==> config.mk <==
export PLATFORM = ihp-sg13g2
export DESIGN_NAME = freq_step_sequencer
export DESIGN_NICKNAME = d
export VERILOG_FILES = /design/src/rtl/freq_step_sequencer.sv
export SDC_FILE = /design/constraint.sdc
export NUM_CORES = 1
export LEC_CHECK = 0
export BUFFER_PORTS_ARGS = -buffer_cell sg13g2_buf_1
export CELL_PAD_IN_SITES_DETAIL_PLACEMENT = 1
export CELL_PAD_IN_SITES_GLOBAL_PLACEMENT = 1
export CORE_ASPECT_RATIO = 0.8
export CORE_MARGIN = 24
export CORE_UTILIZATION = 54
export CTS_BUF_LIST = sg13g2_buf_8
export CTS_CLUSTER_DIAMETER = 60
export DETAILED_ROUTE_END_ITERATION = 12
export PLACE_DENSITY = 0.92
export RECOVER_POWER = 50
export SYNTH_ARGS = -nofsm -noshare
export SYNTH_HDL_FRONTEND = slang
export SYNTH_SLANG_ARGS = --single-unit
==> constraint.sdc <==
create_clock -name clk -period 4.7 [get_ports clk]
set_input_delay 0.94 -clock clk [delete_from_list [all_inputs] [get_ports clk]]
set_output_delay 0.94 -clock clk [all_outputs]
set_load 0.01 [all_outputs]
==> src/rtl/freq_step_sequencer.sv <==
// freq_step_sequencer
// Steps the select input of the ROM-controlled frequency divider through a small
// programmable table. Each entry holds a select code and a dwell time. The dwell
// time is counted in divided-clock rising edges. The select code only changes on
// a divided-clock rising edge, so the divider never sees a change mid-period.
//
// Ports:
//   clk         single clock; all logic runs on its rising edge
//   reset       synchronous, active-high reset
//   wr_en       write one table entry this cycle (only honoured while idle)
//   wr_addr     entry index to write
//   wr_sel      select code for the entry
//   wr_dwell    dwell in divided-clock rising edges (0 behaves as 1)
//   last_idx    index of the final entry, captured at start
//   loop_en     wrap to entry 0 after last_idx instead of finishing, captured at start
//   start       single-cycle request to begin a sweep
//   stop        request to abort a running sweep
//   div_clk_in  divider output, already synchronous to clk
//   f_select    select code driven to the divider
//   busy        high while a sweep is running
//   done        one-cycle pulse when a sweep ends (completed or aborted)
//   step_idx    table entry currently applied
//   step_pulse  one-cycle pulse each time a new entry is applied
module freq_step_sequencer #(
  parameter int DEPTH = 8,
  parameter int SEL_W = 5,
  parameter int DWELL_W = 8,
  parameter logic [SEL_W-1:0] IDLE_SEL = '0,
  localparam int IW = $clog2(DEPTH)
) (
  input  logic               clk,
  input  logic               reset,
  input  logic               wr_en,
  input  logic [IW-1:0]      wr_addr,
  input  logic [SEL_W-1:0]   wr_sel,
  input  logic [DWELL_W-1:0] wr_dwell,
  input  logic [IW-1:0]      last_idx,
  input  logic               loop_en,
  input  logic               start,
  input  logic               stop,
  input  logic               div_clk_in,
  output logic [SEL_W-1:0]   f_select,
  output logic               busy,
  output logic               done,
  output logic [IW-1:0]      step_idx,
  output logic               step_pulse
);

  typedef enum logic {
    IDLE,
    RUN
  } state_t;

  state_t state, state_n;

  logic [SEL_W-1:0]   tbl_sel   [DEPTH];
  logic [DWELL_W-1:0] tbl_dwell [DEPTH];

  logic               div_prev;
  logic               div_edge;
  logic               tbl_we;

  logic [DWELL_W-1:0] dwell_cnt, dwell_cnt_n;
  logic [IW-1:0]      last_q, last_n;
  logic               loop_q, loop_n;
  logic               abort_q, abort_n;

  logic [SEL_W-1:0]   f_select_n;
  logic               busy_n, done_n, step_pulse_n;
  logic [IW-1:0]      step_idx_n;

  logic               load;
  logic [IW-1:0]      load_idx;
  logic               finish;
  logic [IW-1:0]      next_idx;

  // div_prev resets high so a divider output that is already high when reset
  // releases is not mistaken for a rising edge.
  assign div_edge = div_clk_in & ~div_prev;

  // Table writes only while idle, and never in the cycle a sweep is launched,
  // so the entries in use by a sweep can never change underneath it.
  assign tbl_we = wr_en & (state == IDLE) & ~start;

  // The index is IW bits wide, so advancing past DEPTH-1 wraps to 0 on its own.
  assign next_idx = step_idx + IW'(1);

  // Select/dwell table. Reset restores every entry to the idle code with dwell 1.
  always_ff @(posedge clk) begin
    if (reset) begin
      for (int i = 0; i < DEPTH; i++) begin
        tbl_sel[i]   <= IDLE_SEL;
        tbl_dwell[i] <= DWELL_W'(1);
      end
    end else if (tbl_we) begin
      tbl_sel[wr_addr]   <= wr_sel;
      tbl_dwell[wr_addr] <= wr_dwell;
    end
  end

  // State, edge-detect and output registers.
  always_ff @(posedge clk) begin
    if (reset) begin
      state      <= IDLE;
      div_prev   <= 1'b1;
      dwell_cnt  <= DWELL_W'(1);
      last_q     <= '0;
      loop_q     <= 1'b0;
      abort_q    <= 1'b0;
      f_select   <= IDLE_SEL;
      busy       <= 1'b0;
      done       <= 1'b0;
      step_idx   <= '0;
      step_pulse <= 1'b0;
    end else begin
      state      <= state_n;
      div_prev   <= div_clk_in;
      dwell_cnt  <= dwell_cnt_n;
      last_q     <= last_n;
      loop_q     <= loop_n;
      abort_q    <= abort_n;
      f_select   <= f_select_n;
      busy       <= busy_n;
      done       <= done_n;
      step_idx   <= step_idx_n;
      step_pulse <= step_pulse_n;
    end
  end

  // Next-state and output logic. Any entry change goes through the shared
  // "load" path at the bottom, so launch, advance and wrap all apply an entry
  // the same way.
  always_comb begin
    state_n      = state;
    dwell_cnt_n  = dwell_cnt;
    last_n       = last_q;
    loop_n       = loop_q;
    abort_n      = abort_q;
    f_select_n   = f_select;
    busy_n       = busy;
    step_idx_n   = step_idx;
    done_n       = 1'b0;
    step_pulse_n = 1'b0;
    load         = 1'b0;
    load_idx     = '0;
    finish       = 1'b0;

    unique case (state)
      IDLE: begin
        if (start) begin
          last_n   = last_idx;
          loop_n   = loop_en;
          abort_n  = 1'b0;
          busy_n   = 1'b1;
          state_n  = RUN;
          load     = 1'b1;
          load_idx = '0;
        end
      end

      RUN: begin
        if (stop) begin
          abort_n = 1'b1;
        end
        // A stop arriving with this edge counts as already pending. This makes
        // the sweep abort rather than take a step. On the final step, abort and
        // completion lead to the same result.
        if (div_edge) begin
          if (abort_q || stop) begin
            finish = 1'b1;
          end else if (dwell_cnt != DWELL_W'(1)) begin
            dwell_cnt_n = dwell_cnt - DWELL_W'(1);
          end else if (step_idx != last_q) begin
            load     = 1'b1;
            load_idx = next_idx;
          end else if (loop_q) begin
            load     = 1'b1;
            load_idx = '0;
          end else begin
            finish = 1'b1;
          end
        end
      end

      default: begin
        state_n = IDLE;
      end
    endcase

    if (load) begin
      step_idx_n   = load_idx;
      f_select_n   = tbl_sel[load_idx];
      dwell_cnt_n  = (tbl_dwell[load_idx] == '0) ? DWELL_W'(1) : tbl_dwell[load_idx];
      step_pulse_n = 1'b1;
    end

    if (finish) begin
      state_n    = IDLE;
      f_select_n = IDLE_SEL;
      busy_n     = 1'b0;
      done_n     = 1'b1;
      abort_n    = 1'b0;
    end
  end

endmodule

==> ihp-sg13g2_excerpts/config.mk <==
# Excerpt of ihp-sg13g2/config.mk
# A value set with ?= is a default, which the design's own settings replace.
export DONT_USE_CELLS += \
sg13g2_lgcp_1 \
sg13g2_sighold \
sg13g2_slgcp_1 \
sg13g2_dfrbp_2
export CORE_MARGIN ?= 17.5
export PLACE_DENSITY ?= 0.65
export MIN_ROUTING_LAYER    ?= Metal2
export MAX_ROUTING_LAYER    ?= Metal5
==> ihp-sg13g2_excerpts/tech.lef <==
# Excerpt of ihp-sg13g2/lef/sg13g2_tech.lef
LAYER Metal1
  TYPE ROUTING ;
  DIRECTION HORIZONTAL ;
  PITCH 0.42 ;
  WIDTH 0.16 ;
END Metal1
LAYER Metal2
  TYPE ROUTING ;
  DIRECTION VERTICAL ;
  PITCH 0.48 ;
  WIDTH 0.20 ;
END Metal2
LAYER Metal3
  TYPE ROUTING ;
  DIRECTION HORIZONTAL ;
  PITCH 0.42 ;
  WIDTH 0.20 ;
END Metal3
LAYER Metal4
  TYPE ROUTING ;
  DIRECTION VERTICAL ;
  PITCH 0.48 ;
  WIDTH 0.20 ;
END Metal4
LAYER Metal5
  TYPE ROUTING ;
  DIRECTION HORIZONTAL ;
  PITCH 0.42 ;
  WIDTH 0.20 ;
END Metal5
# Excerpt of ihp-sg13g2/lef/sg13g2_stdcell.lef
SITE CoreSite
  CLASS CORE ;
  SIZE 0.48 BY 3.78 ;
END CoreSite
==> ihp-sg13g2_excerpts/setRC.tcl <==
# Excerpt of ihp-sg13g2/setRC.tcl
# Resistance in kohm and capacitance in pF, per um of wire. Final timing uses extracted values instead.
set_layer_rc -layer Metal2 -resistance 2.53519E-03 -capacitance 1.69121E-04
set_layer_rc -layer Metal3 -resistance 1.54329E-03 -capacitance 1.82832E-04
set_layer_rc -layer Metal4 -resistance 6.31424E-04 -capacitance 1.66454E-04
set_layer_rc -layer Metal5 -resistance 6.84051E-04 -capacitance 8.57431E-05
set_wire_rc -signal -resistance 2.07259E-03 -capacitance 1.73072E-04
set_wire_rc -clock -resistance 2.48603E-03 -capacitance 1.44812E-04
==> ihp-sg13g2_excerpts/cells.lib <==
/* Parts of the Liberty data used for synthesis and timing (excerpt, values as in the source). It
   holds, for a selection of cell families, the type with the most instances after synthesis (run
   1). It also covers part of the worst setup path after layout (run 1). Some of that path's arcs
   have their delay table, with only the index points near the path's slews and loads. Of an arc's
   conditions, only those that set its delay on the path are kept. Everything else is left out. */
/* ihp-sg13g2/lib/sg13g2_stdcell_typ_1p20V_25C.lib */
library (sg13g2_stdcell_typ_1p20V_25C) {
  delay_model : table_lookup;
  capacitive_load_unit (1,pf);
  leakage_power_unit : "1pW";
  time_unit : "1ns";
  voltage_unit : "1V";
  nom_temperature : 25;
  nom_voltage : 1.2;
  operating_conditions (sg13g2_stdcell_typ_1p20V_25C) {
    process : 1;
    temperature : 25;
    voltage : 1.2;
  }
  lu_table_template (TIMING_DELAY_7x7ds1) {
    variable_1 : input_net_transition;
    variable_2 : total_output_net_capacitance;
  }
  cell (sg13g2_buf_1) {
    area : 7.2576;
    cell_leakage_power : 110.317;
    pin (X) {
      direction : "output";
      function : "A";
    }
    pin (A) {
      direction : "input";
      capacitance : 0.00226339;
      rise_capacitance : 0.00229273;
      fall_capacitance : 0.00223405;
    }
  }
  cell (sg13g2_dfrbpq_1) {
    area : 48.9888;
    cell_leakage_power : 510.516;
    pin (Q) {
      direction : "output";
      function : "IQ";
    }
    pin (CLK) {
      direction : "input";
      capacitance : 0.00276968;
      rise_capacitance : 0.00296935;
      fall_capacitance : 0.00253673;
    }
    pin (D) {
      direction : "input";
      capacitance : 0.00141962;
      rise_capacitance : 0.00140953;
      fall_capacitance : 0.00142972;
    }
    pin (RESET_B) {
      direction : "input";
      capacitance : 0.00508666;
      rise_capacitance : 0.00509659;
      fall_capacitance : 0.00507838;
    }
    ff (IQ,IQN) {
      clear : "RESET_B'";
      clocked_on : "CLK";
      next_state : "D";
    }
  }
  cell (sg13g2_mux2_1) {
    area : 18.144;
    pin (X) {
      direction : "output";
      function : "(!S*A0)+(S*A1)";
      timing () {
        related_pin : "S";
        timing_sense : negative_unate;
        timing_type : combinational;
        when : "(A0 * !A1)";
        cell_rise (TIMING_DELAY_7x7ds1) {
          index_1 ("0.174, 0.3294, 0.6408");
          index_2 ("0.001, 0.0234, 0.039");
          values ( \
            "0.169573, 0.238893, 0.282511", \
            "0.198968, 0.268352, 0.312032", \
            "0.239616, 0.309238, 0.352924" \
          );
        }
      }
    }
    pin (A0) {
      direction : "input";
      capacitance : 0.00278055;
      rise_capacitance : 0.00282301;
      fall_capacitance : 0.00273808;
    }
    pin (A1) {
      direction : "input";
      capacitance : 0.00288461;
      rise_capacitance : 0.0029269;
      fall_capacitance : 0.00284232;
    }
    pin (S) {
      direction : "input";
      capacitance : 0.00505031;
      rise_capacitance : 0.00509659;
      fall_capacitance : 0.00500403;
    }
  }
  cell (sg13g2_nand2_1) {
    area : 7.2576;
    cell_leakage_power : 81.2456;
    pin (Y) {
      direction : "output";
      function : "!(A*B)";
    }
    pin (A) {
      direction : "input";
      capacitance : 0.00288593;
      rise_capacitance : 0.00292764;
      fall_capacitance : 0.00284422;
    }
    pin (B) {
      direction : "input";
      capacitance : 0.00297812;
      rise_capacitance : 0.00309603;
      fall_capacitance : 0.0028602;
    }
  }
  cell (sg13g2_nand4_1) {
    area : 10.8864;
    pin (Y) {
      direction : "output";
      function : "!(A*B*C*D)";
      timing () {
        related_pin : "B";
        timing_sense : negative_unate;
        timing_type : combinational;
        cell_fall (TIMING_DELAY_7x7ds1) {
          index_1 ("0.3294, 0.6408, 1.263");
          index_2 ("0.001, 0.0234, 0.039");
          values ( \
            "0.142168, 0.366828, 0.495835", \
            "0.179651, 0.458491, 0.602686", \
            "0.235331, 0.597597, 0.774187" \
          );
        }
      }
    }
    pin (A) {
      direction : "input";
      capacitance : 0.00287103;
      rise_capacitance : 0.00290247;
      fall_capacitance : 0.00283958;
    }
    pin (B) {
      direction : "input";
      capacitance : 0.00301034;
      rise_capacitance : 0.00310698;
      fall_capacitance : 0.00291369;
    }
    pin (C) {
      direction : "input";
      capacitance : 0.00302907;
      rise_capacitance : 0.00313842;
      fall_capacitance : 0.00291972;
    }
    pin (D) {
      direction : "input";
      capacitance : 0.00299934;
      rise_capacitance : 0.00312127;
      fall_capacitance : 0.00287742;
    }
  }
  cell (sg13g2_nor3_1) {
    area : 9.072;
    pin (Y) {
      direction : "output";
      function : "!(A+B+C)";
      timing () {
        related_pin : "B";
        timing_sense : negative_unate;
        timing_type : combinational;
        cell_rise (TIMING_DELAY_7x7ds1) {
          index_1 ("0.0186, 0.0966");
          index_2 ("0.0234, 0.039, 0.0648");
          values ( \
            "0.270165, 0.406929, 0.632144", \
            "0.298894, 0.436026, 0.66196" \
          );
        }
      }
    }
    pin (A) {
      direction : "input";
      capacitance : 0.00301098;
      rise_capacitance : 0.00297013;
      fall_capacitance : 0.00305182;
    }
    pin (B) {
      direction : "input";
      capacitance : 0.00302226;
      rise_capacitance : 0.00301265;
      fall_capacitance : 0.00303188;
    }
    pin (C) {
      direction : "input";
      capacitance : 0.00289876;
      rise_capacitance : 0.00297618;
      fall_capacitance : 0.00282134;
    }
  }
  cell (sg13g2_o21ai_1) {
    area : 9.072;
    cell_leakage_power : 126.64;
    pin (Y) {
      direction : "output";
      function : "!((A1+A2)*B1)";
    }
    pin (A1) {
      direction : "input";
      capacitance : 0.00337155;
      rise_capacitance : 0.00346418;
      fall_capacitance : 0.00327892;
    }
    pin (A2) {
      direction : "input";
      capacitance : 0.0033406;
      rise_capacitance : 0.00352754;
      fall_capacitance : 0.00315366;
    }
    pin (B1) {
      direction : "input";
      capacitance : 0.00320963;
      rise_capacitance : 0.00329962;
      fall_capacitance : 0.00311964;
    }
  }
  cell (sg13g2_or2_2) {
    area : 10.8864;
    pin (X) {
      direction : "output";
      function : "(A+B)";
      timing () {
        related_pin : "B";
        timing_sense : positive_unate;
        timing_type : combinational;
        cell_fall (TIMING_DELAY_7x7ds1) {
          index_1 ("0.0186, 0.0966");
          index_2 ("0.001, 0.0468");
          values ( \
            "0.114227, 0.192783", \
            "0.148559, 0.22736" \
          );
        }
      }
    }
    pin (A) {
      direction : "input";
      capacitance : 0.00245609;
      rise_capacitance : 0.00244437;
      fall_capacitance : 0.00246782;
    }
    pin (B) {
      direction : "input";
      capacitance : 0.00228363;
      rise_capacitance : 0.00233603;
      fall_capacitance : 0.00223122;
    }
  }
}
==> Word-level counts from Yosys, hierarchy flattened <==
Memory sizes are Yosys's and may differ from the RTL's. A register that Yosys moved wholly into a read port is not among the register bits.
Cells that the tools add are included.
{ "totals": {"inputBits": 26, "elab_cells": 77, "mem_bits_ro": 0, "mem_count": 2, "ramBits": 104, "reg_bits": 21, "output_inout_bits": 11, "latchBits": 0} }
{ "op_classes": {"n_mux": 41, "n_reduce_logical": 11, "n_addsub": 2, "div_mod_pow": 0, "n_shift": 0, "bitwise": 6, "n_mul": 0, "order_cmp": 0, "n_eq_ne": 5} }
{ "mem_list": {"columns": ["memory", "depth", "word_bits", "read_ports", "rd_ports_with_merged_regs", "write_ports", "line_no", "source"], "rows": [
  ["tbl_dwell", 8, 8, 1, 0, 8, "57", "logic [DWELL_W-1:0] tbl_dwell [DEPTH];"],
  ["tbl_sel", 8, 5, 1, 1, 8, "56", "logic [SEL_W-1:0] tbl_sel [DEPTH];"]
]} }
{ "ops": {"columns": ["operator", "count"], "rows": [
  ["2-to-1 mux 8 bit", 7],
  ["2-to-1 mux 1 bit", 24],
  ["2-to-1 mux 3 bit", 6],
  ["zero test 8 bit", 1],
  ["inequality test 8 x 1 -> 1 bit, second input constant", 1],
  ["OR reduction 8 bit", 1],
  ["subtractor 8 x 1 -> 8 bit, second input constant", 1],
  ["inequality test 2 bit, second input constant", 3],
  ["one-hot mux 3 bit (2 select lines)", 1],
  ["nonzero test 2 bit", 3],
  ["2-to-1 mux 5 bit", 1],
  ["OR reduction 5 bit", 1],
  ["one-hot mux 1 bit (2 select lines)", 2],
  ["AND reduction 2 bit", 2],
  ["AND reduction 4 bit", 1],
  ["adder 3 x 1 -> 3 bit, second input constant", 1],
  ["bitwise AND 1 bit", 3],
  ["inequality test 3 bit", 1],
  ["NOT 1 bit", 3],
  ["OR reduction 2 bit", 1],
  ["logical OR 1 bit", 1]
]} }

==> Depth between registers and ports, before layout <==
Gate-level depths: netlist (run 1).
An unclocked memory read counts as a cell.
{ "logic_depth": {"ltp_word": 10, "ltp_mapped": 12, "mapped_depth_nobuf": 8} }

==> Worst setup path after synthesis (run 1) <==
Ideal clock, no wire load.
{ "synth_timing": {"kind": "input port to flip-flop", "from": "input stop", "to": "register dwell_cnt[0]", "t_arrival_ps": 2149, "cell_stages": 10, "setup_slack_ps": 2412, "n_path_buf": 2, "setup_time_ps": 139, "required_time_ps": 4561, "path_cell_list": "or2_2 -> nor3_1 -> buf_2 -> nand4_1 -> buf_1 -> nand2_1 -> nand4_1 -> a22oi_1 -> nand4_1 -> a221oi_1"} }
{ "synth_via": {"elab_chain_len": 8, "elab_cells_between_ends": 16, "classes_between": "eq/ne: 1; mux: 8; reduce/logical: 6; memory: 1"} }
{ "synth_rtl": {"columns": ["item", "line_no", "source"], "rows": [
  ["from (decl)", "40", "input logic stop,"],
  ["logical OR 1 bit *", "169", "if (abort_q || stop) begin"],
  ["2-to-1 mux 3 bit", "169", null],
  ["2-to-1 mux 3 bit", "168", "if (div_edge) begin"],
  ["one-hot mux 3 bit (2 select lines)", "148", "unique case (state)"],
  ["memory (8 x 8 bit)", null, null],
  ["zero test 8 bit", "193", "dwell_cnt_n = (tbl_dwell[load_idx] == '0) ? DWELL_W'(1) : tbl_dwell[load_idx];"],
  ["2-to-1 mux 8 bit", "193", null],
  ["2-to-1 mux 8 bit", "190", "if (load) begin"],
  ["to (signal assigned)", "118", "dwell_cnt <= dwell_cnt_n;"],
  ["to (decl)", "63", "logic [DWELL_W-1:0] dwell_cnt, dwell_cnt_n;"]
]} }
Mark *: on every way between the ends. The rest lies on a longest branch, timed or not.
A chain may end at the register's enable or synchronous reset.

==> Worst setup path in the final report (run 1) <==
{ "layout_timing": {"from": "input stop", "to": "register dwell_cnt[5]"} }
The elaborated chain is that of the path after synthesis.

==> The excerpt's cells in the synthesized netlist (run 1) <==
{ "synth_cell_usage": {"columns": ["cell_type", "count", "total_area_um2"], "rows": [
  ["dfrbpq_1", 130, 6368.5],
  ["nand2_1", 121, 878.2],
  ["o21ai_1", 89, 807.4],
  ["buf_1", 60, 435.5],
  ["mux2_1", 58, 1052.4],
  ["nor3_1", 37, 335.7],
  ["nand4_1", 10, 108.9],
  ["or2_2", 3, 32.7],
  ["types not in the excerpt (27)", 284, 2804.7],
  ["total", 792, 12823.8]
]} }

==> Worst setup path after layout (run 1), arc by arc <==
Extracted parasitics: loads include the wires, and delays are computed at the effective capacitance, not at the whole load.
{ "layout_path_start": {"kind": "input port to flip-flop", "input_arrival_ns": 0.9400} }
{ "layout_arcs": {"columns": ["cell_type", "arc", "edges", "input_wire_delay_ns", "input_slew_ns", "output_load_pF", "arc_delay_ns", "t_out_ns"], "rows": [
  ["buf_1", "A to X", "fall to fall", 0.0001, 0.0002, 0.0167, 0.0832, 1.0233],
  ["or2_2", "B to X", "fall to fall", 0.0004, 0.0595, 0.0150, 0.1563, 1.1800],
  ["nor3_1", "B to Y", "fall to rise", 0.0002, 0.0495, 0.0320, 0.3567, 1.5368],
  ["nand4_1", "B to Y", "rise to fall", 0.0008, 0.4217, 0.0370, 0.5105, 2.0482],
  ["buf_1", "A to X", "fall to fall", 0.0003, 0.4809, 0.0268, 0.2228, 2.2712],
  ["buf_1", "A to X", "fall to fall", 0.0003, 0.0944, 0.0581, 0.2178, 2.4893],
  ["mux2_1", "S to X", "fall to rise", 0.0013, 0.1838, 0.0098, 0.1988, 2.6893],
  ["nor3_1", "C to Y", "rise to fall", 0.0002, 0.0564, 0.0055, 0.0474, 2.7369],
  ["or3_1", "C to X", "fall to fall", 0.0000, 0.0639, 0.0129, 0.1692, 2.9061],
  ["mux2_1", "A0 to X", "fall to fall", 0.0002, 0.0636, 0.0054, 0.1300, 3.0363],
  ["o21ai_1", "A1 to Y", "fall to rise", 0.0000, 0.0432, 0.0029, 0.0895, 3.1258]
]} }
{ "layout_capture": {"t_arrival_ns": 3.1258, "required_time_ns": 4.8676, "setup_slack_ns": 1.7417} }

==> results.tsv, run 1 <==
metric	value	unit
status	finished with violations	
violations	max-fanout violations	
die_area	40900	µm²
r2r-start	dwell_cnt[3]	
comb_power_share	3.3	%
p_per_area	183	nW/µm²
avgRoutedWirePerCell	32.6	µm
yosys-top-cells-area	dfrbpq_1 (50%), mux2_1 (8.2%), nand2_1 (6.8%), o21ai_1 (6.3%), buf_1 (3.4%)	
seq_area_frac_synth	49.7	%
postCtsSetupBuffers	0	
metal3_usage	15.8	%
layout-area-overhead-vs-synth	16.3	%
pwr-share-seq	55.3	%
critPathRequiredTime	4.87	ns
cp_slowest_stage_delay	0.51	ns
via_per_inst	6.59	
drv_fanout	1	
relSlewSlack	71.8	%
net-switching-power	0.000445	W
initial_utilization	56.4	%
ctsResizeCount	0	
netlist_area	12800	µm²
final_max_slew_viol_count	0	
crit_path_frequent_cell	buf_1	
grt_use_metal4	0.734	%
numCtsBuffers	49	
place_hpwl	24000	µm
synth_cell_type_count	35	
antenna_found_initial	0	
grt-ovfl-total	0	
wl	32300	µm
n_antenna_cell	0	
grt_pass1_wl	49300	µm
use_metal2	27.6	%
path_class	in2reg	
die_w	220	µm
cts_hold_buffers	0	
path_cells	buf_1, or2_2, nor3_1, nand4_1, buf_1, buf_1, mux2_1, nor3_1, or3_1, mux2_1, o21ai_1	
finalClockSkew	0.00619	ns
cts_tree	done	
synth_top_cell_by_area	dfrbpq_1	
final_layout_size_suffix_gt1_share	5.76	%
io_pins	37	
crit_arrival	3.13	ns
yosysTopAreaCellShare	49.7	%
crit_fanout	8	
period_minus_slack	2.96	ns
synth_common_cells	dfrbpq_1 (130), nand2_1 (121), o21ai_1 (89)	
fmax	338	MHz
cp_slowest_cell	nand4_1	
drc	0	
nets	1016	
swShare	16.3	%
worstHoldPathCells	2	
post-place-ws	1.49	ns
ant_nets	0	
fin_crit_sh	62.9	%
root_buffer	buf_8	
finalPower	0.00274	W
hold_path.class	reg2reg	
max-cap-violations	0	
worstMarginPinSlew	0.706	ns
drt_iter0_markers	538	
taps	0	
clock_latency	0.30	ns
ff2ff_path_depth	10	
cp-end-kind	register	
syn_area_per_cell	16.2	µm²
grt_max_degree	17	
dr.pass1.iters	5	
grtUsageTotal	10.7	%
setup_slack	1.74	ns
critPathLaunch	stop	
p_leak	450	nW
via_count	6524	
yosysMostFrequentCell	dfrbpq_1	
hold_violations	0	
nFillCells	1513	
start_kind	input pin	
top_usage_layer	Metal2	
grt_setup_unrepaired	false	
setup_viol	0	
p_int	0.00229	W
rows	35	
fin_tns_setup	0	ns
htreeDepth	5	
ys.flop_type	dfrbpq_1	
finalWeightedCongestion	0.497	
pwr-share-clk	41.4	%
fp.dieH	186	µm
hp-start	busy	
coreArea	22700	µm²
clock_sinks	130	
cts.clk_slew.worst_paths	0.02	ns
grt_pass1_vias	6538	
synthCells	792	
ir_drop	2.37	mV
port_buffers	36	
synth-seq-cells	130	
ys_warn_count	1	
clock_path_buffers	3	
power groups by stage:
stage	Sequential [W]	Combinational, W	Clock, W
finish	0.00151	0.0000908	0.00113
global route	0.00151	0.000100	0.00119
CTS	0.00151	0.0000862	0.00113
detailed placement	0.00152	0.0000850	0
global placement	0.00152	0.0000807	0
floorplan	0.00152	0.0000614	0
logic make-up (layout without fill, tap and decap cells):
kind of cell / Yosys count / count (layout) / share of synthesized area (%)
mux: 59 / 59 / 8.50
xor+xnor: 7 / 7 / 0.792
flops: 130 / 130 / 49.7
compound gates: 147 / 147 / 11.1
simple gates: 351 / 351 / 23.6
buf+inv: 97 / 166 / 6.27
other cells: 1 / 130 / 0.0566
metal layers:
layer   wire (µm)  vias to the layer above
Metal1          -                     3075
Metal2      16800                     3146
Metal3      13600                      291
Metal4       1870                       12
Metal5         24                        -
layout by cell type (no fill, tap or decap), types with 9 or more instances in the layout:
master and count:
a221oi_1 11, a21oi_1 33, mux2_1 58, nand2_1 121
nand3_1 27, nor3_1 37, dfrbpq_1 130, buf_1 94
a22oi_1 9, buf_8 49, nand2b_1 21, o21ai_1 89
nor2b_1 42, tiehi 130, nand4_1 10, inv_1 22
nor2_1 47, nor4_1 13
registers in the layout, indices dropped and copies added (netlist names), 3 cells and up:
| signal | count |
|---|---|
| dwell_cnt | 8 |
| tbl_sel | 40 |
| tbl_dwell | 64 |
| step_idx | 3 |
| last_q | 3 |
| f_select | 5 |
area by class of cell:
| cell class | count | area, µm² | area share, % |
|---|---|---|---|
| Multi-Input combinational cell | 564 | 5630 | 37.8 |
| Clock buffer | 49 | 1160 | 7.75 |
| Timing Repair Buffer | 94 | 682 | 4.57 |
| Clock inverter | 2 | 10.9 | 0.0730 |
| Inverter | 21 | 120 | 0.803 |
| Tie cell | 130 | 943 | 6.33 |
| Sequential cell | 130 | 6370 | 42.7 |
per-stage QoR:
step	instance area, µm²	hold WS [ns]	util [%]	instances
after detailed placement	13800	0.290	60.5	939
after floorplan	13800	0.268	-	921
final	14900	0.290	65.6	990
after global routing	14900	0.313	65.6	990
after CTS	14900	0.297	65.7	990
after global placement	13800	0.278	60.5	939
critical path: cells and delay by family:
family | cells | cell delay, ns
compound gates | 1 | 0.09
buf+inv | 3 | 0.52
mux | 2 | 0.33
simple gates | 5 | 1.25
worst paths after layout:
kind	to	slack [ns]
setup / recovery	dwell_cnt[5]	1.74
hold reg to reg	busy	0.29
setup reg to reg	dwell_cnt[5]	1.87
hold / removal	busy	0.29
(Power assumes the default switching activity.)
==> run 2: changes to the inputs <==
Settings changed: CORE_UTILIZATION 54 to 45, PLACE_DENSITY 0.92 to 0.82.
Clock period 4.7 ns to 2.71 ns, I/O delays scaled along.
==> run 2 against run 1 <==
Against the previous run: the run still ends with max-fanout violations unresolved; critical path type is now reg2reg; sequential share of layout area down 0.34 points; sequential power up 74%; routed wire length down 6.7%; worst hold slack worse by 0.00078 ns.
==> results.tsv, run 2 (synthesis results as in run 1) <==
metric	value	unit	change
die_area	47100	µm²	+15%
use_metal2	20.4	%	-7.3 points
htreeDepth	5		unchanged
hold_slack	0.289	ns	-0.000778 ns
postCtsSetupBuffers	0		unchanged
fin_crit_sh	81.2	%	
wl	30100	µm	-6.7%
largest_reg_flops	64		unchanged
path_class	reg2reg		
layout-area-overhead-vs-synth	17.2	%	
clock_latency	0.31	ns	about the same
ff2ff_path_depth	10		unchanged
status	finished with violations		
n_antenna_cell	0		unchanged
p_int	0.00397	W	+73%
net-switching-power	0.000762	W	+71%
hp-start	busy		
io_pins	37		unchanged
port_buffers	36		unchanged
finalClockSkew	0.00990	ns	+0.00370 ns
final_cell_mix	dfrbpq_1 (130), tiehi (130), nand2_1 (121)		
grt-ovfl-total	0		unchanged
finalWeightedCongestion	0.471		-5.1%
setup_viol	0		unchanged
final_max_slew_viol_count	0		unchanged
ant_nets	0		unchanged
relSlewSlack	79.6	%	+7.8 points
grt_pass1_wl	46300	µm	-6.0%
violations	max-fanout violations		
dr.pass1.iters	5		unchanged
worstHoldPathCells	2		unchanged
pwr-share-seq	55.4	%	about the same
ctsResizeCount	0		unchanged
swShare	16.1	%	-0.16 points
critPathLaunch	dwell_cnt[3]		
drv_fanout	1		unchanged
hold_violations	0		unchanged
crit_arrival	2.38	ns	-0.75 ns
period_minus_slack	2.20	ns	
clock_sinks	130		unchanged
metal3_usage	15.0	%	-0.84 points
top_usage_layer	Metal2		
post-place-ws	0.270	ns	-1.22 ns
drt_iter0_markers	326		-39%
fp.dieH	199	µm	+7.1%
p_leak	778	nW	+73%
grt_use_metal4	0.149	%	-0.58 points
cts_hold_buffers	0		unchanged
grt_setup_unrepaired	false		
hold_path.class	reg2reg		
cp-end-kind	register		
cts_tree	done		
critPathRequiredTime	2.89	ns	-1.98 ns
nets	1031		+1.5%
place_hpwl	23000	µm	-4.1%
root_buffer	buf_8		
rows	39		+11%
via_per_inst	6.02		-8.6%
grtUsageTotal	8.73	%	-1.9 points
clock_path_buffers	3		unchanged
drc	0		unchanged
grt_max_degree	17		unchanged
fin_tns_setup	0	ns	unchanged
setup_slack	0.510	ns	-1.23 ns
worstMarginPinSlew	0.511	ns	-0.195 ns
crit_fanout	8		unchanged
r2r-start	dwell_cnt[3]		
max-cap-violations	0		unchanged
start_kind	register		
via_count	6053		-7.2%
comb_power_share	3.2	%	about the same
taps	0		unchanged
p_per_area	315	nW/µm²	+72%
top_regs	tbl_dwell: 64 flops, tbl_sel: 40 flops, dwell_cnt: 8 flops		
top_register	tbl_dwell		
cts.clk_slew.worst_paths	0.02	ns	about the same
finalPower	0.00474	W	+73%
ir_drop	2.75	mV	+16%
fin_util	54.1	%	-12 points
antenna_found_initial	0		unchanged
die_w	237	µm	+7.5%
final_layout_size_suffix_gt1_share	5.97	%	+0.21 points
fmax	455	MHz	
initial_utilization	46.1	%	-10 points
grt_pass1_vias	6538		unchanged
coreArea	27800	µm²	+22%
numCtsBuffers	49		unchanged
pwr-share-clk	41.4	%	about the same
avgRoutedWirePerCell	30.0	µm	-8.1%
run 2: layout make-up:
| class | instances | area, µm² |
|---|---|---|
| clock inverters | 2 | 10.9 |
| flip-flops and latches | 130 | 6370 |
| clock buffers | 49 | 1160 |
| repair buffers | 109 | 802 |
| inverters | 21 | 120 |
| multi-input cells | 564 | 5630 |
| fillers | 1876 | 12800 |
| tie cells | 130 | 943 |
run 2: critical path, cell delays in order, from the launching register on:
cell and delay [ns]:
dfrbpq_1 0.21, or4_1 0.28, nor4_1 0.21, buf_1 0.22
nand3_1 0.15, buf_1 0.19, nor2_1 0.30, nor2_1 0.09
nor4_1 0.25, a221oi_1 0.10, nor2_1 0.08
run 2: routing by layer:
metal	vias up	wire, µm
Metal1	3110	-
Metal2	2816	15200
Metal3	125	13900
Metal4	2	978
Metal5	-	6
run 2: final timing paths:
path | endpoint | slack (ns)
max | f_select[1] | 0.51
max reg2reg | f_select[1] | 0.51
min | busy | 0.29
min reg2reg | busy | 0.29
run 2: metrics by stage:
step                      area [µm²]  std cells
after detailed placement       13900        954
final                          15000       1005
after global routing           15000       1005
after floorplan                13800        921
after CTS                      15100       1005
after global placement         13900        954
run 2: power by group through the flow:
| stage | logic, W | registers [W] | clock network [W] |
|---|---|---|---|
| after global placement | 0.000146 | 0.00264 | 0 |
| after floorplan | 0.000106 | 0.00264 | 0 |
| after CTS | 0.000150 | 0.00262 | 0.00197 |
| after detailed placement | 0.000149 | 0.00264 | 0 |
| after global routing | 0.000173 | 0.00262 | 0.00208 |
| final | 0.000153 | 0.00262 | 0.00196 |
==> run 3: changes to the inputs <==
Settings changed: ABC_AREA set to 1, CORE_UTILIZATION 45 to 44.
Clock period 2.71 ns to 1.8 ns, I/O delays scaled along.
==> run 3 against run 2 <==
Against the previous run: the run still ends with max-fanout violations unresolved; worst setup slack got worse by 0.39 ns; critical path type unchanged; largest power group unchanged; via count shrank 3.2%; clock skew shrank 0.0029 ns; non-clock buffer count is 33 higher; combinational power up 110%.
==> results.tsv, run 3 <==
metric	value	unit	change
status	finished with violations		
violations	max-fanout violations		
pwr-share-seq	54.8	%	-0.6 points
yosysTopAreaCellShare	54.1	%	+4.5 points
hp-start	last_idx[0]		
hold_path.class	in2reg		
critPathBufInv	2		unchanged
top_register	tbl_dwell		
synth_common_cells	nand2_1 (139), o21ai_1 (135), dfrbpq_1 (130)		
clock_path_buffers	3		unchanged
hold_violations	0		unchanged
synth_top_cell_by_area	dfrbpq_1		
critPathRequiredTime	1.97	ns	-0.92 ns
setup_slack	0.115	ns	-0.395 ns
net-switching-power	0.00121	W	+59%
cp_slowest_cell	nor2_1		
layout-area-overhead-vs-synth	24.8	%	
grt_pass1_vias	6219		-4.9%
p_per_area	494	nW/µm²	+57%
r2r_end	f_select[4]		
via_count	5858		-3.2%
period_minus_slack	1.68	ns	-0.515 ns
htreeDepth	5		unchanged
grt_max_degree	17		unchanged
p_int	0.00604	W	+52%
die_w	231	µm	-2.5%
dpl_cell_area	13400	µm²	-3.5%
grt-ovfl-total	0		unchanged
drt_iter0_markers	283		-13%
crit_family	simple AND/OR/NAND/NOR gates		
r2r-start	dwell_cnt[3]		
finalWeightedCongestion	0.476		+1.0%
drc	0		unchanged
cts.clk_slew.worst_paths	0.03	ns	about the same
fp.dieH	194	µm	-2.4%
die_area	44800	µm²	-4.8%
max-cap-violations	0		unchanged
seq_area_frac_synth	54.1	%	+4.5 points
pwr-share-clk	40.9	%	-0.5 points
yosysMostFrequentCell	nand2_1		
critPathLaunch	dwell_cnt[3]		
worstMarginPinSlew	0.421	ns	-0.0903 ns
grt_pass1_wl	42800	µm	-7.6%
initial_utilization	44.9	%	-1.2 points
finalClockSkew	0.00695	ns	-0.00294 ns
clock_sinks	130		unchanged
coreArea	26200	µm²	-5.8%
fmax	594	MHz	+31%
ant_nets	0		unchanged
hold_path_end	last_q[0]		
grtUsageTotal	8.33	%	-0.41 points
relSlewSlack	83.2	%	+3.6 points
root_buffer	buf_8		
wl	27400	µm	-9.1%
crit_fanout	6		-2
crit_arrival	1.85	ns	-0.53 ns
ir_drop	7.88	mV	+190%
cp-end-kind	register		
path_cells	nor2_1, nand3_1, nor2b_2, buf_2, nand3_1, nand2_1, inv_1, nor2_1, a22oi_1, a21oi_1		
ys.flop_type	dfrbpq_1		
n_antenna_cell	0		unchanged
comb_power_share	4.3	%	+1.1 points
post-place-ws	-0.0795	ns	-0.350 ns
ys_warn_count	1		unchanged
numCtsBuffers	49		unchanged
top_regs	tbl_dwell: 64 flops, tbl_sel: 40 flops, dwell_cnt: 8 flops		
drv_fanout	1		unchanged
reg2reg_slack	0.12	ns	-0.39 ns
mostFrequentLayoutCell	nand2_1		
final_layout_size_suffix_gt1_share	9.24	%	+3.3 points
ff2ff_path_depth	10		unchanged
cts_tree	done		
final_max_slew_viol_count	0		unchanged
port_buffers	36		unchanged
place_hpwl	20400	µm	-11%
rows	38		-2.6%
setup_viol	0		unchanged
clock_latency	0.31	ns	about the same
avgRoutedWirePerCell	26.1	µm	-13%
largest_reg_flops	64		unchanged
synth_cell_type_count	27		-23%
final_cell_mix	nand2_1 (138), o21ai_1 (135), tiehi (130)		
start_kind	register		
netlist_area	11800	µm²	-8.3%
dr.pass1.iters	4		-1
p_leak	686	nW	-12%
io_pins	37		unchanged
yosys-top-cells-area	dfrbpq_1 (54%), o21ai_1 (10%), nand2_1 (8.6%), nor2_1 (4.2%), nand2b_1 (3.9%)		
synth-seq-cells	130		unchanged
taps	0		unchanged
nets	1076		+4.4%
via_per_inst	5.58		-7.4%
worstHoldPathCells	3		+1
cp_slowest_stage_delay	0.34	ns	+0.04 ns
fin_area	14700	µm²	-2.4%
fin_crit_sh	93.6	%	+12 points
syn_area_per_cell	15.3	µm²	-5.5%
path_class	reg2reg		
swShare	16.7	%	+0.59 points
synthCells	769		-2.9%
antenna_found_initial	0		unchanged
run 3: power by group through the flow:
stage	Clock [W]	Combinational (W)	Sequential [W]
6_report	0.00296	0.000314	0.00397
5_1_grt	0.00313	0.000355	0.00398
4_1_cts	0.00297	0.000293	0.00397
3_5_place_dp	0	0.000290	0.00400
3_3_place_gp	0	0.000284	0.00400
2_1_floorplan	0	0.000188	0.00400
run 3: cells by family (layout without fill, tap and decap cells):
kind of cell	Yosys count	after routing	share of synthesized area, %
AND/OR/NAND/NOR	326	326	22.3
buffers and inverters	106	258	6.54
flip-flops	130	130	54.1
XOR/XNOR	8	8	0.987
AO/OA/AOI/OAI	198	198	15.9
other	1	130	0.0617
run 3: worst register-to-register path, delay by kind of cell, from the launching register on:
| kind | cells | stage delay, ns |
|---|---|---|
| compound gates | 2 | 0.26 |
| flops | 1 | 0.20 |
| simple gates | 6 | 0.91 |
| buf+inv | 2 | 0.20 |
run 3: how the worst max path moves through the flow:
stage / to / slack (ns) / cells after the start
3_3_place_gp: dwell_cnt[0] / -0.05 / 16
6_report: f_select[4] / 0.12 / 10
3_5_place_dp: dwell_cnt[0] / -0.08 / 17
5_1_grt: f_select[3] / -0.01 / 10
2_1_floorplan: dwell_cnt[0] / 0.20 / 16
4_1_cts: dwell_cnt[0] / 0.02 / 15
run 3: what timing repair did:
action	4_1_cts	5_1_grt
hold buffers	0	0
gates resized for setup	0	9
setup endpoints to repair	0	13
setup buffers	0	10
run 3: metal layers:
layer   up-vias  global-route usage, %  wire (µm)
Metal3       94                   13.3      12200
Metal1     3061                      -          -
Metal2     2697                   20.9      14700
Metal5        -                      0         24
Metal4        6                 0.0300        497
run 3: cell type report:
cell class              count  area [µm²]
multi-input cells         532        4630
clock inverters             2        10.9
inverters                  65         365
flip-flops and latches    130        6370
repair buffers            142        1200
clock buffers              49        1160
fillers                  1829       11500
tie cells                 130         943
run 3: stage by stage:
stage	hold slack (ns)	cells	TNS, ns	total power [W]	utilization (%)
floorplan	0.266	898	0	0.00418	-
global placement	0.276	989	-0.103	0.00429	51.2
CTS	0.204	1040	0	0.00724	55.6
finish	0.221	1050	0	0.00725	56.0
global route	0.194	1050	-0.0321	0.00746	56.0
detailed placement	0.279	989	-0.393	0.00429	51.2
